File: src/rtl/pe_pkg.sv
// Shared types and helpers for the sequential MAC processing element.
package pe_pkg;

    typedef enum logic [2:0] {
        S_IDLE,
        S_RD_L,
        S_RD_R,
        S_MUL,
        S_ACC,
        S_WR,
        S_DONE
    } pe_state_e;

    localparam int MAX_MULT_LAT = 4;
    localparam int MAX_ACC_W    = 128;

    // Clamp a wide signed value into the signed range of a data_w-bit word.
    function automatic logic signed [MAX_ACC_W-1:0] sat_clamp(
        input logic signed [MAX_ACC_W-1:0] v,
        input int                          data_w
    );
        logic signed [MAX_ACC_W-1:0] hi;
        logic signed [MAX_ACC_W-1:0] lo;
        hi = (MAX_ACC_W'(1) << (data_w - 1)) - MAX_ACC_W'(1);
        lo = ~hi;
        if (v > hi) return hi;
        if (v < lo) return lo;
        return v;
    endfunction

endpackage

File: src/rtl/pe_mac_seq_if.sv
// Control handshake plus single memory port of one MAC processing element.
interface pe_mac_seq_if #(
    parameter int DATA_W = 32,
    parameter int ADDR_W = 32,
    parameter int LEN_W  = 16
);
    logic              start;
    logic [ADDR_W-1:0] left_base;
    logic [ADDR_W-1:0] right_base;
    logic [ADDR_W-1:0] left_stride;
    logic [ADDR_W-1:0] right_stride;
    logic [ADDR_W-1:0] result_addr;
    logic [LEN_W-1:0]  vec_len;
    logic              busy;
    logic              done;
    logic              overflow;
    logic              mem_re;
    logic              mem_we;
    logic [ADDR_W-1:0] mem_addr;
    logic [DATA_W-1:0] mem_wdata;
    logic [DATA_W-1:0] mem_rdata;

    modport slave (
        input  start, left_base, right_base, left_stride, right_stride,
               result_addr, vec_len, mem_rdata,
        output busy, done, overflow, mem_re, mem_we, mem_addr, mem_wdata
    );

    modport master (
        output start, left_base, right_base, left_stride, right_stride,
               result_addr, vec_len, mem_rdata,
        input  busy, done, overflow, mem_re, mem_we, mem_addr, mem_wdata
    );
endinterface

File: src/rtl/pe_mult_pipe.sv
// Signed DATA_W x DATA_W multiplier with MULT_LAT register stages and a valid shadow.
module pe_mult_pipe #(
    parameter int DATA_W   = 32,
    parameter int MULT_LAT = 1
) (
    input  logic                       clk,
    input  logic                       rst,
    input  logic                       vld_in,
    input  logic signed [DATA_W-1:0]   a,
    input  logic signed [DATA_W-1:0]   b,
    output logic                       vld_out,
    output logic signed [2*DATA_W-1:0] prod
);
    localparam int P_W = 2 * DATA_W;

    logic [MULT_LAT:0]     vld_pipe;
    logic [MULT_LAT:1]     vld_q;
    logic signed [P_W-1:0] a_ext;
    logic signed [P_W-1:0] b_ext;
    logic signed [P_W-1:0] prod_q [1:MULT_LAT];

    assign a_ext    = P_W'(a);
    assign b_ext    = P_W'(b);
    assign vld_pipe = {vld_q, vld_in};

    always_ff @(posedge clk) begin
        if (rst) begin
            vld_q <= '0;
            for (int i = 1; i <= MULT_LAT; i++) prod_q[i] <= '0;
        end else begin
            for (int i = 1; i <= MULT_LAT; i++) vld_q[i] <= vld_pipe[i-1];
            prod_q[1] <= a_ext * b_ext;
            for (int i = 2; i <= MULT_LAT; i++) prod_q[i] <= prod_q[i-1];
        end
    end

    assign vld_out = vld_pipe[MULT_LAT];
    assign prod    = prod_q[MULT_LAT];
endmodule

File: src/rtl/pe_mac_seq.sv
// Sequential dot-product PE: reads strided operand pairs through one memory port,
// accumulates signed products and writes one (optionally saturated) result word.
module pe_mac_seq
    import pe_pkg::*;
#(
    parameter int DATA_W   = 32,
    parameter int ADDR_W   = 32,
    parameter int ACC_W    = 64,
    parameter int LEN_W    = 16,
    parameter int MULT_LAT = 1,
    parameter int SATURATE = 0
) (
    input logic         clk,
    input logic         rst,
    pe_mac_seq_if.slave bus
);
    localparam int              MC_W     = $clog2(MAX_MULT_LAT);
    localparam logic [MC_W-1:0] MUL_LAST = MC_W'(MULT_LAT - 1);

    pe_state_e                   state;
    logic [ADDR_W-1:0]           l_ptr, r_ptr, l_stride, r_stride, res_addr;
    logic [LEN_W-1:0]            len, cnt, cnt_nxt;
    logic [MC_W-1:0]             mul_cnt;
    logic signed [DATA_W-1:0]    l_op;
    logic signed [2*DATA_W-1:0]  prod;
    logic signed [ACC_W-1:0]     acc, prod_ext, acc_nxt;
    logic signed [MAX_ACC_W-1:0] acc_wide, acc_clamp;
    logic [DATA_W-1:0]           result;
    logic                        mul_issue, prod_vld, add_ovf, range_ovf;

    // Right operand arrives on mem_rdata during the first MUL cycle and feeds the pipe directly.
    assign mul_issue = (state == S_MUL) && (mul_cnt == '0);

    pe_mult_pipe #(.DATA_W(DATA_W), .MULT_LAT(MULT_LAT)) u_mult (
        .clk     (clk),
        .rst     (rst),
        .vld_in  (mul_issue),
        .a       (l_op),
        .b       (bus.mem_rdata),
        .vld_out (prod_vld),
        .prod    (prod)
    );

    assign prod_ext  = ACC_W'(prod);
    assign acc_nxt   = acc + prod_ext;
    assign add_ovf   = (acc[ACC_W-1] == prod_ext[ACC_W-1]) && (acc_nxt[ACC_W-1] != acc[ACC_W-1]);
    assign acc_wide  = MAX_ACC_W'(acc_nxt);
    assign acc_clamp = sat_clamp(acc_wide, DATA_W);
    assign range_ovf = (acc_clamp != acc_wide);
    assign result    = (SATURATE != 0) ? acc_clamp[DATA_W-1:0] : acc_nxt[DATA_W-1:0];
    assign cnt_nxt   = cnt + 1'b1;

    // Memory strobes are registered: they are set on entry to the state that owns them.
    always_ff @(posedge clk) begin
        if (rst) begin
            state         <= S_IDLE;
            l_ptr         <= '0;
            r_ptr         <= '0;
            l_stride      <= '0;
            r_stride      <= '0;
            res_addr      <= '0;
            len           <= '0;
            cnt           <= '0;
            mul_cnt       <= '0;
            l_op          <= '0;
            acc           <= '0;
            bus.busy      <= 1'b0;
            bus.done      <= 1'b0;
            bus.overflow  <= 1'b0;
            bus.mem_re    <= 1'b0;
            bus.mem_we    <= 1'b0;
            bus.mem_addr  <= '0;
            bus.mem_wdata <= '0;
        end else begin
            bus.mem_re    <= 1'b0;
            bus.mem_we    <= 1'b0;
            bus.mem_addr  <= '0;
            bus.mem_wdata <= '0;
            bus.done      <= 1'b0;
            unique case (state)
                S_IDLE: begin
                    if (bus.start) begin
                        l_ptr        <= bus.left_base;
                        r_ptr        <= bus.right_base;
                        l_stride     <= bus.left_stride;
                        r_stride     <= bus.right_stride;
                        res_addr     <= bus.result_addr;
                        len          <= bus.vec_len;
                        cnt          <= '0;
                        acc          <= '0;
                        bus.overflow <= 1'b0;
                        bus.busy     <= 1'b1;
                        if (bus.vec_len == '0) begin
                            state        <= S_WR;
                            bus.mem_we   <= 1'b1;
                            bus.mem_addr <= bus.result_addr;
                        end else begin
                            state        <= S_RD_L;
                            bus.mem_re   <= 1'b1;
                            bus.mem_addr <= bus.left_base;
                        end
                    end
                end
                S_RD_L: begin
                    state        <= S_RD_R;
                    bus.mem_re   <= 1'b1;
                    bus.mem_addr <= r_ptr;
                end
                S_RD_R: begin
                    l_op    <= bus.mem_rdata;
                    mul_cnt <= '0;
                    state   <= S_MUL;
                end
                S_MUL: begin
                    mul_cnt <= mul_cnt + 1'b1;
                    if (mul_cnt == MUL_LAST) state <= S_ACC;
                end
                S_ACC: begin
                    if (prod_vld) begin
                        acc   <= acc_nxt;
                        cnt   <= cnt_nxt;
                        l_ptr <= l_ptr + l_stride;
                        r_ptr <= r_ptr + r_stride;
                        if (add_ovf) bus.overflow <= 1'b1;
                        if (cnt_nxt == len) begin
                            state         <= S_WR;
                            bus.mem_we    <= 1'b1;
                            bus.mem_addr  <= res_addr;
                            bus.mem_wdata <= result;
                            if (range_ovf) bus.overflow <= 1'b1;
                        end else begin
                            state        <= S_RD_L;
                            bus.mem_re   <= 1'b1;
                            bus.mem_addr <= l_ptr + l_stride;
                        end
                    end
                end
                S_WR: begin
                    state    <= S_DONE;
                    bus.busy <= 1'b0;
                    bus.done <= 1'b1;
                end
                S_DONE:  state <= S_IDLE;
                default: state <= S_IDLE;
            endcase
        end
    end
endmodule

File: src/flat_wrapper.sv
// flat-port wrapper written by rule: the top's interface ports become plain ports
module pe_mac_seq_flat import pe_pkg::*;
#(
    parameter int DATA_W   = 32,
    parameter int ADDR_W   = 32,
    parameter int ACC_W    = 64,
    parameter int LEN_W    = 16,
    parameter int MULT_LAT = 1,
    parameter int SATURATE = 0
)
  (clk, rst, bus_start, bus_left_base, bus_right_base, bus_left_stride, bus_right_stride, bus_result_addr, bus_vec_len, bus_mem_rdata, bus_busy, bus_done, bus_overflow, bus_mem_re, bus_mem_we, bus_mem_addr, bus_mem_wdata);
  pe_mac_seq_if #(.DATA_W(DATA_W), .ADDR_W(ADDR_W), .LEN_W(LEN_W)) bus_i ();
  input logic clk;
  input logic rst;
  input wire logic [$bits(bus_i.start)-1:0] bus_start;
  input wire logic [$bits(bus_i.left_base)-1:0] bus_left_base;
  input wire logic [$bits(bus_i.right_base)-1:0] bus_right_base;
  input wire logic [$bits(bus_i.left_stride)-1:0] bus_left_stride;
  input wire logic [$bits(bus_i.right_stride)-1:0] bus_right_stride;
  input wire logic [$bits(bus_i.result_addr)-1:0] bus_result_addr;
  input wire logic [$bits(bus_i.vec_len)-1:0] bus_vec_len;
  input wire logic [$bits(bus_i.mem_rdata)-1:0] bus_mem_rdata;
  output wire logic [$bits(bus_i.busy)-1:0] bus_busy;
  output wire logic [$bits(bus_i.done)-1:0] bus_done;
  output wire logic [$bits(bus_i.overflow)-1:0] bus_overflow;
  output wire logic [$bits(bus_i.mem_re)-1:0] bus_mem_re;
  output wire logic [$bits(bus_i.mem_we)-1:0] bus_mem_we;
  output wire logic [$bits(bus_i.mem_addr)-1:0] bus_mem_addr;
  output wire logic [$bits(bus_i.mem_wdata)-1:0] bus_mem_wdata;
  assign bus_i.start = bus_start;
  assign bus_i.left_base = bus_left_base;
  assign bus_i.right_base = bus_right_base;
  assign bus_i.left_stride = bus_left_stride;
  assign bus_i.right_stride = bus_right_stride;
  assign bus_i.result_addr = bus_result_addr;
  assign bus_i.vec_len = bus_vec_len;
  assign bus_i.mem_rdata = bus_mem_rdata;
  assign bus_busy = bus_i.busy;
  assign bus_done = bus_i.done;
  assign bus_overflow = bus_i.overflow;
  assign bus_mem_re = bus_i.mem_re;
  assign bus_mem_we = bus_i.mem_we;
  assign bus_mem_addr = bus_i.mem_addr;
  assign bus_mem_wdata = bus_i.mem_wdata;
  pe_mac_seq #(.DATA_W(DATA_W), .ADDR_W(ADDR_W), .ACC_W(ACC_W), .LEN_W(LEN_W), .MULT_LAT(MULT_LAT), .SATURATE(SATURATE)) u_core (.clk(clk), .rst(rst), .bus(bus_i));
endmodule
File: config.mk
export PLATFORM = ihp-sg13g2
export DESIGN_NAME = pe_mac_seq_flat
export DESIGN_NICKNAME = d
export VERILOG_FILES = /design/src/rtl/pe_pkg.sv /design/src/rtl/pe_mac_seq_if.sv /design/src/rtl/pe_mult_pipe.sv /design/src/rtl/pe_mac_seq.sv /design/src/flat_wrapper.sv
export SDC_FILE = /design/constraint.sdc
export NUM_CORES = 2
export LEC_CHECK = 0
export BUFFER_PORTS_ARGS = -buffer_cell sg13g2_buf_2
export CAP_MARGIN = 0
export CORE_AREA = 20 20 814 738
export CTS_CLUSTER_SIZE = 5
export DETAILED_ROUTE_END_ITERATION = 12
export DIE_AREA = 0 0 834 758
export GPL_ROUTABILITY_DRIVEN = 0
export GPL_TIMING_DRIVEN = 0
export HOLD_SLACK_MARGIN = 0.15
export PLACE_DENSITY = 0.4
export SLEW_MARGIN = 20
export SYNTH_ARGS = -nofsm -noshare
export SYNTH_HDL_FRONTEND = slang
export SYNTH_SLANG_ARGS = --single-unit
File: constraint.sdc
create_clock -name clk -period 10.2 [get_ports clk]
set_input_delay 0.51 -clock clk [delete_from_list [all_inputs] [get_ports clk]]
set_output_delay 0.51 -clock clk [all_outputs]
set_load 0.02 [all_outputs]
# Word-level counts from Yosys, hierarchy flattened
# Memory sizes are Yosys's and may differ from the RTL's.
# Index checks and enable logic that the tools add are counted.
[op_classes] addsub=5 mul=1 magnitude_cmp=2 n_eq_ne=12 n_mux=54 n_bitwise=4 reduce_logical=13
[ops] cell="two-way mux 128 bit" n=4
[ops] cell="two-way mux 32 bit" n=8
[ops] cell="two-way mux 64 bit" n=3
[ops] cell="inequality test 128 x 64 -> 1 bit" n=1
[ops] cell="one-hot mux 32 bit (2 select lines)" n=2
[ops] cell="one-hot mux 64 bit (2 select lines)" n=1
[ops] cell="one-hot mux 32 bit (3 select lines)" n=1
[ops] cell="adder 32 bit" n=2
[ops] cell="adder 64 bit" n=1
[ops] cell="> comparator 64 x 32 -> 1 bit (second input constant)" n=1
[ops] cell="less-than comparator 64 x 32 -> 1 bit (second input constant)" n=1
[ops] cell="multiplier 32 x 32 -> 64 bit" n=1
[ops] cell="two-way mux 16 bit" n=2
[ops] cell="one-hot mux 16 bit (2 select lines)" n=1
[ops] cell="two-way mux 1 bit" n=21
[ops] cell="one-hot mux 3 bit (6 select lines)" n=1
[ops] cell="adder 16 x 1 -> 16 bit (second input constant)" n=1
[ops] cell="equality test 16 bit" n=1
[ops] cell="logical NOT 16 bit" n=1
[ops] cell="two-way mux 3 bit" n=5
[ops] cell="equality test 3 x 2 -> 1 bit (second input constant)" n=2
[ops] cell="equality test 3 bit (second input constant)" n=2
[ops] cell="inequality test 2 bit (second input constant)" n=3
[ops] cell="one-hot mux 1 bit (2 select lines)" n=3
[ops] cell="15 further kinds" n=22
[word_totals] ff_bits=363 ram_bits=64 out_inout_bits=69 elab_cells=111 n_memories=1
[mem_list] memory="u_core.u_mult.prod_q" words=1 word_bits=64 rd=1 rd_clocked_by_memory_dff=0 wr=1 line="pe_mult_pipe.sv:20" source="logic signed [P_W-1:0] prod_q [1:MULT_LAT];"

# Depth between registers and ports, before layout
[depth] depth_word=11 depth_mapped=53 ltp_nobuf=36

# By module
# A second synthesis with hierarchy kept.
[unflattened] cells_unflattened=12566 area_unflattened_um2=144075.3
[modules_own_cells] module="pe_mult_pipe" n_inst=1 cells_per_inst=9264 area_per_inst_um2=98153.4 seq_area_each_um2=3184.3
[modules_own_cells] module="pe_mac_seq" n_inst=1 cells_per_inst=3302 area_per_inst_um2=45921.9 seq_area_each_um2=17733.9

# Worst setup path after synthesis
# Ideal clock, no wire load.
[synth_path] path_type="input-to-reg" from="input port bus_mem_rdata[2]" to="memory u_core.u_mult.prod_q[1][62] in the netlist's numbering" arrival_ps=5447 required_ps=10076 slack_ps=4629 path_stages=47 n_path_buf=12 path_cell_list="buf_8 > buf_16 > buf_8 > buf_16 > buf_16 > nand2_1 > o21ai_1 > xor2_1 > xnor2_1 > xnor2_1 > xnor2_1 > xor2_1 > xnor2_1 > buf_2 > xor2_1 > xnor2_1 > xor2_1 > xnor2_1 > [... 11 more ...] > o21ai_1 > buf_2 > a221oi_1 > or4_1 > a22oi_1 > buf_4 > a21oi_2 > o21ai_1 > a21oi_2 > nand3b_1 > and2_1 > a221oi_1 > o21ai_1 > a21o_1 > buf_4 > a221oi_1 > xnor2_1 > nor2_1"
[synth_between] elab_chain_cells=2
[synth_rtl] element="start, declared" line="flat_wrapper.sv:22" source="input wire logic [$bits(bus_i.mem_rdata)-1:0] bus_mem_rdata;"
[synth_rtl] element="multiplier 32 x 32 -> 64 bit" line="pe_mult_pipe.sv:32" source="prod_q[1] <= a_ext * b_ext;"
[synth_rtl] element="two-way mux 64 bit (no source line)"
[synth_rtl] element="end, declared" line="pe_mult_pipe.sv:20"
# Every way passes these cells.

# Worst setup path in the final report
[layout_path] from="register u_core.l_op[14]" to="memory u_core.u_mult.prod_q[1][62] in the netlist's numbering"
[layout_between] elab_chain_cells=2
[layout_rtl] element="start, declared" line="pe_mac_seq.sv:24" source="logic signed [DATA_W-1:0] l_op;"
[layout_rtl] element="start signal, assigned" line="pe_mac_seq.sv:110" source="l_op <= bus.mem_rdata;"
[layout_rtl] element="multiplier 32 x 32 -> 64 bit" line="pe_mult_pipe.sv:32"
[layout_rtl] element="two-way mux 64 bit (no source line)"
# Every way passes these cells.

==> metrics.yaml <==
critical_path:
  crit_slowest_cell: "xor2_1"
  critPathKind: "flip-flop to flip-flop"
  critPathCapture: "u_core.u_mult.prod_q[1][62]"
  critPathRequiredTime_ns: 10.46
  startpoint: "u_core.l_op[14]"
  rrSetupSlack_ns: 1.11
  worst-path-stages: 51
  cpMostUsedCell: "xnor2_1"
  start_kind: "flip-flop"
  r2r_start: "u_core.l_op[14]"
  cp_top_family: "buffers and inverters"
  r2r_cells: 51
  critPathBufInv: 17
  path_max_fanout: 8
  slowest_delay_ns: 0.53
  worst_ep_arrival_time_ns: 9.35
  end_kind: "flip-flop"
  worstReg2RegEnd: "u_core.u_mult.prod_q[1][62]"
yosys:
  synth-seq-area-share_pct: 14.8
  ys.flop_type: "dfrbpq_1"
  synth_simple_gate_area_share_pct: 27.1
  syn_inst: 12200
  synth_xor_area_share_pct: 24.9
  synth_compound_gate_area_share_pct: 19.4
  synth.avg_cell_area_um2: 11.6
  synth_comb_area_leader: "simple AND/OR/NAND/NOR gates"
  yosys_warnings: 1
  ys_types: 39
  syn_area_um2: 141000
  synth-seq-cells: 427
  synth.area.mux_share_pct: 0.873
clock_network:
  numCtsBuffers: 103
  cts.clk_slew.worst_paths_ns: 0.03
  clock_sinks: 427
  htreeDepth: 4
  clock_path_buffers: 3
  postCtsSetupBuffers: 0
  cts_resized: 0
  insertion_delay_ns: 0.41
  cts_tree: "done"
  cts_root_buf: "buf_16"
die:
  taps: 0
  row_count: 189
  design.die.area_um2: 632000
  fp.coreArea_um2: 567000
  die_h_um: 758
  floorplan.initialDensity_pct: 24.9
  die_x_um: 834
  io_pins: 280
timing:
  fmax_mhz: 110
  finalCriticalPeriod_ns: 9.09
  rsz0062_at_grt: "false"
  fanout_violations: 1
  fin_setup_tns_ns: 0
  max_slew.worst_pin.slew_ns: 0.863
  hold_viol: 0
  skew_ns: 0.0489
  slew_headroom_pct: 65.6
  slew_viol_final: 0
  setup_violations: 0
  post-route-period-util_pct: 89.1
final_layout:
  layout.nets: 13800
  final_util_pct: 27.8
  area_delta_synth_final_pct: 11.6
  drive_above_1_share_pct: 6.99
drt:
  firstDrtPassIters: 5
  drt_iter0_markers: 5192
  wirelength_um: 534000
  vias: 84800
  ant_nets: 0
  drcViolationCount: 0
  wl_per_cell_um: 39.1
  vias_per_cell: 6.22
global_routing:
  grt_pass1_vias: 83100
  overflow: 0
  antenna_found_initial: 19
  grt_start_max_net_pins: 17
  grt_usage_pct: 10.5
  grt_pass1_wl_um: 720000
power_and_ir_drop:
  p_per_area_nw_per_um2: 74.1
  power.leakage_nw: 26100
  ir_drop_uv: 6900
place:
  dp_hpwl_um: 466000
  port_buffers: 245
run_status:
  outcome: "finished, violations left"
  violations: "fanout limit"
job:
  drv_cap: 0
hold_path:
  hp-class: "flip-flop to flip-flop"
-- cell usage in the layout (no fill, tap or decap), types with 240 or more instances in the layout --
cell type,n
buf_2,430
xor2_1,621
dfrbpq_1,427
nor2_1,941
xnor2_1,1807
o21ai_1,1004
inv_1,314
a21oi_1,855
nand2_1,2074
or2_1,240
a22oi_1,463
a21o_1,271
tiehi,427
and2_1,276
buf_1,1535
-- Yosys cell counts, types with 195 or more instances --
master	count	area (µm²)
nand2_1	2074	15100
xnor2_1	1807	26200
o21ai_1	1004	9110
buf_1	971	7050
nor2_1	941	6830
a21oi_1	855	7760
xor2_1	621	9010
a22oi_1	463	5020
dfrbpq_1	427	20900
inv_1	314	1710
and2_1	276	2500
a21o_1	271	3440
or2_1	240	2180
nand4_1	209	2280
buf_8	195	4600
nand2b_1	195	1770
-- how the worst min path moves through the flow --
stage | start | cells after the start | slack, ns | end
4_1_cts | bus_right_stride[26] | 3 | 0.15 | u_core.r_stride[26]
6_report | u_core.bus.overflow | 2 | 0.29 | u_core.bus.overflow
2_1_floorplan | u_core.r_stride[20] | 2 | 0.28 | u_core.r_stride[20]
3_3_place_gp | u_core.bus.overflow | 2 | 0.28 | u_core.bus.overflow
5_1_grt | bus_right_base[27] | 3 | 0.15 | u_core.r_ptr[27]
3_5_place_dp | u_core.bus.overflow | 2 | 0.29 | u_core.bus.overflow
-- registers in the layout, summed over array words and instances, names as in the netlist --
register	cells
u_core.acc	64
u_core.u_mult.prod_q	64
u_core.bus.mem_addr	32
u_core.bus.mem_wdata	32
u_core.l_op	32
u_core.l_ptr	32
u_core.l_stride	32
u_core.r_ptr	32
u_core.r_stride	32
u_core.res_addr	32
u_core.cnt	16
u_core.len	16
u_core.state	3
u_core.mul_cnt	2
u_core.bus.busy	1
u_core.bus.done	1
u_core.bus.mem_re	1
u_core.bus.mem_we	1
u_core.bus.overflow	1
u_core.u_mult.vld_out	1
-- worst register-to-register path, delay by kind of cell (launching register included) --
| family | cells | stage delay, ns |
|---|---|---|
| simple gates | 8 | 0.98 |
| flops | 1 | 0.33 |
| buf+inv | 17 | 3.72 |
| xor+xnor | 13 | 2.48 |
| compound gates | 13 | 1.44 |
-- logic make-up after synthesis --
family                 after synthesis
buffers and inverters             1830
flip-flops                         427
other                                1
AND/OR/NAND/NOR                   4683
multiplexers                        68
XOR/XNOR                          2428
AO/OA/AOI/OAI                     2735
-- per-stage QoR --
stage | total power [mW] | area, µm² | hold WS (ns) | setup slack, ns | instances
global route | 12.5 | 158000 | 0.154 | 0.433 | 13600
finish | 11.7 | 158000 | 0.295 | 1.11 | 13600
CTS | 11.7 | 157000 | 0.150 | 1.07 | 13600
floorplan | 7.46 | 144000 | 0.278 | 4.63 | 12600
detailed placement | 9.30 | 151000 | 0.286 | 1.16 | 13400
global placement | 9.15 | 147000 | 0.281 | 2.74 | 12800
-- what timing repair did --
item,4_1_cts,5_1_grt
hold endpoints to repair,74,34
endpoints found under the setup margin,0,0
hold buffers,74,34
-- layout make-up --
cell class / instances / area (µm²)
fillers: 40000 / 409000
tie cells: 427 / 3100
inverters: 317 / 1730
diodes: 4 / 21.8
repair buffers: 917 / 8080
clock buffers: 114 / 5150
multi-input cells: 9914 / 102000
flip-flops and latches: 427 / 20900
plain buffers: 1513 / 16500
-- power by group --
part / switching [mW] / internal [mW] / total [mW]
clock network: 0.737 / 1.61 / 2.37
registers: 0.0490 / 2.55 / 2.60
logic: 4.12 / 2.59 / 6.71
-- per-layer routing --
layer / track usage [%] / up-vias / routed length, µm
Metal2: 20.9 / 39800 / 227000
Metal1: - / 42500 / -
Metal3: 20.0 / 2347 / 277000
Metal5: 0.224 / - / 4300
Metal4: 0.623 / 159 / 25700
(Power assumes the default switching activity.)
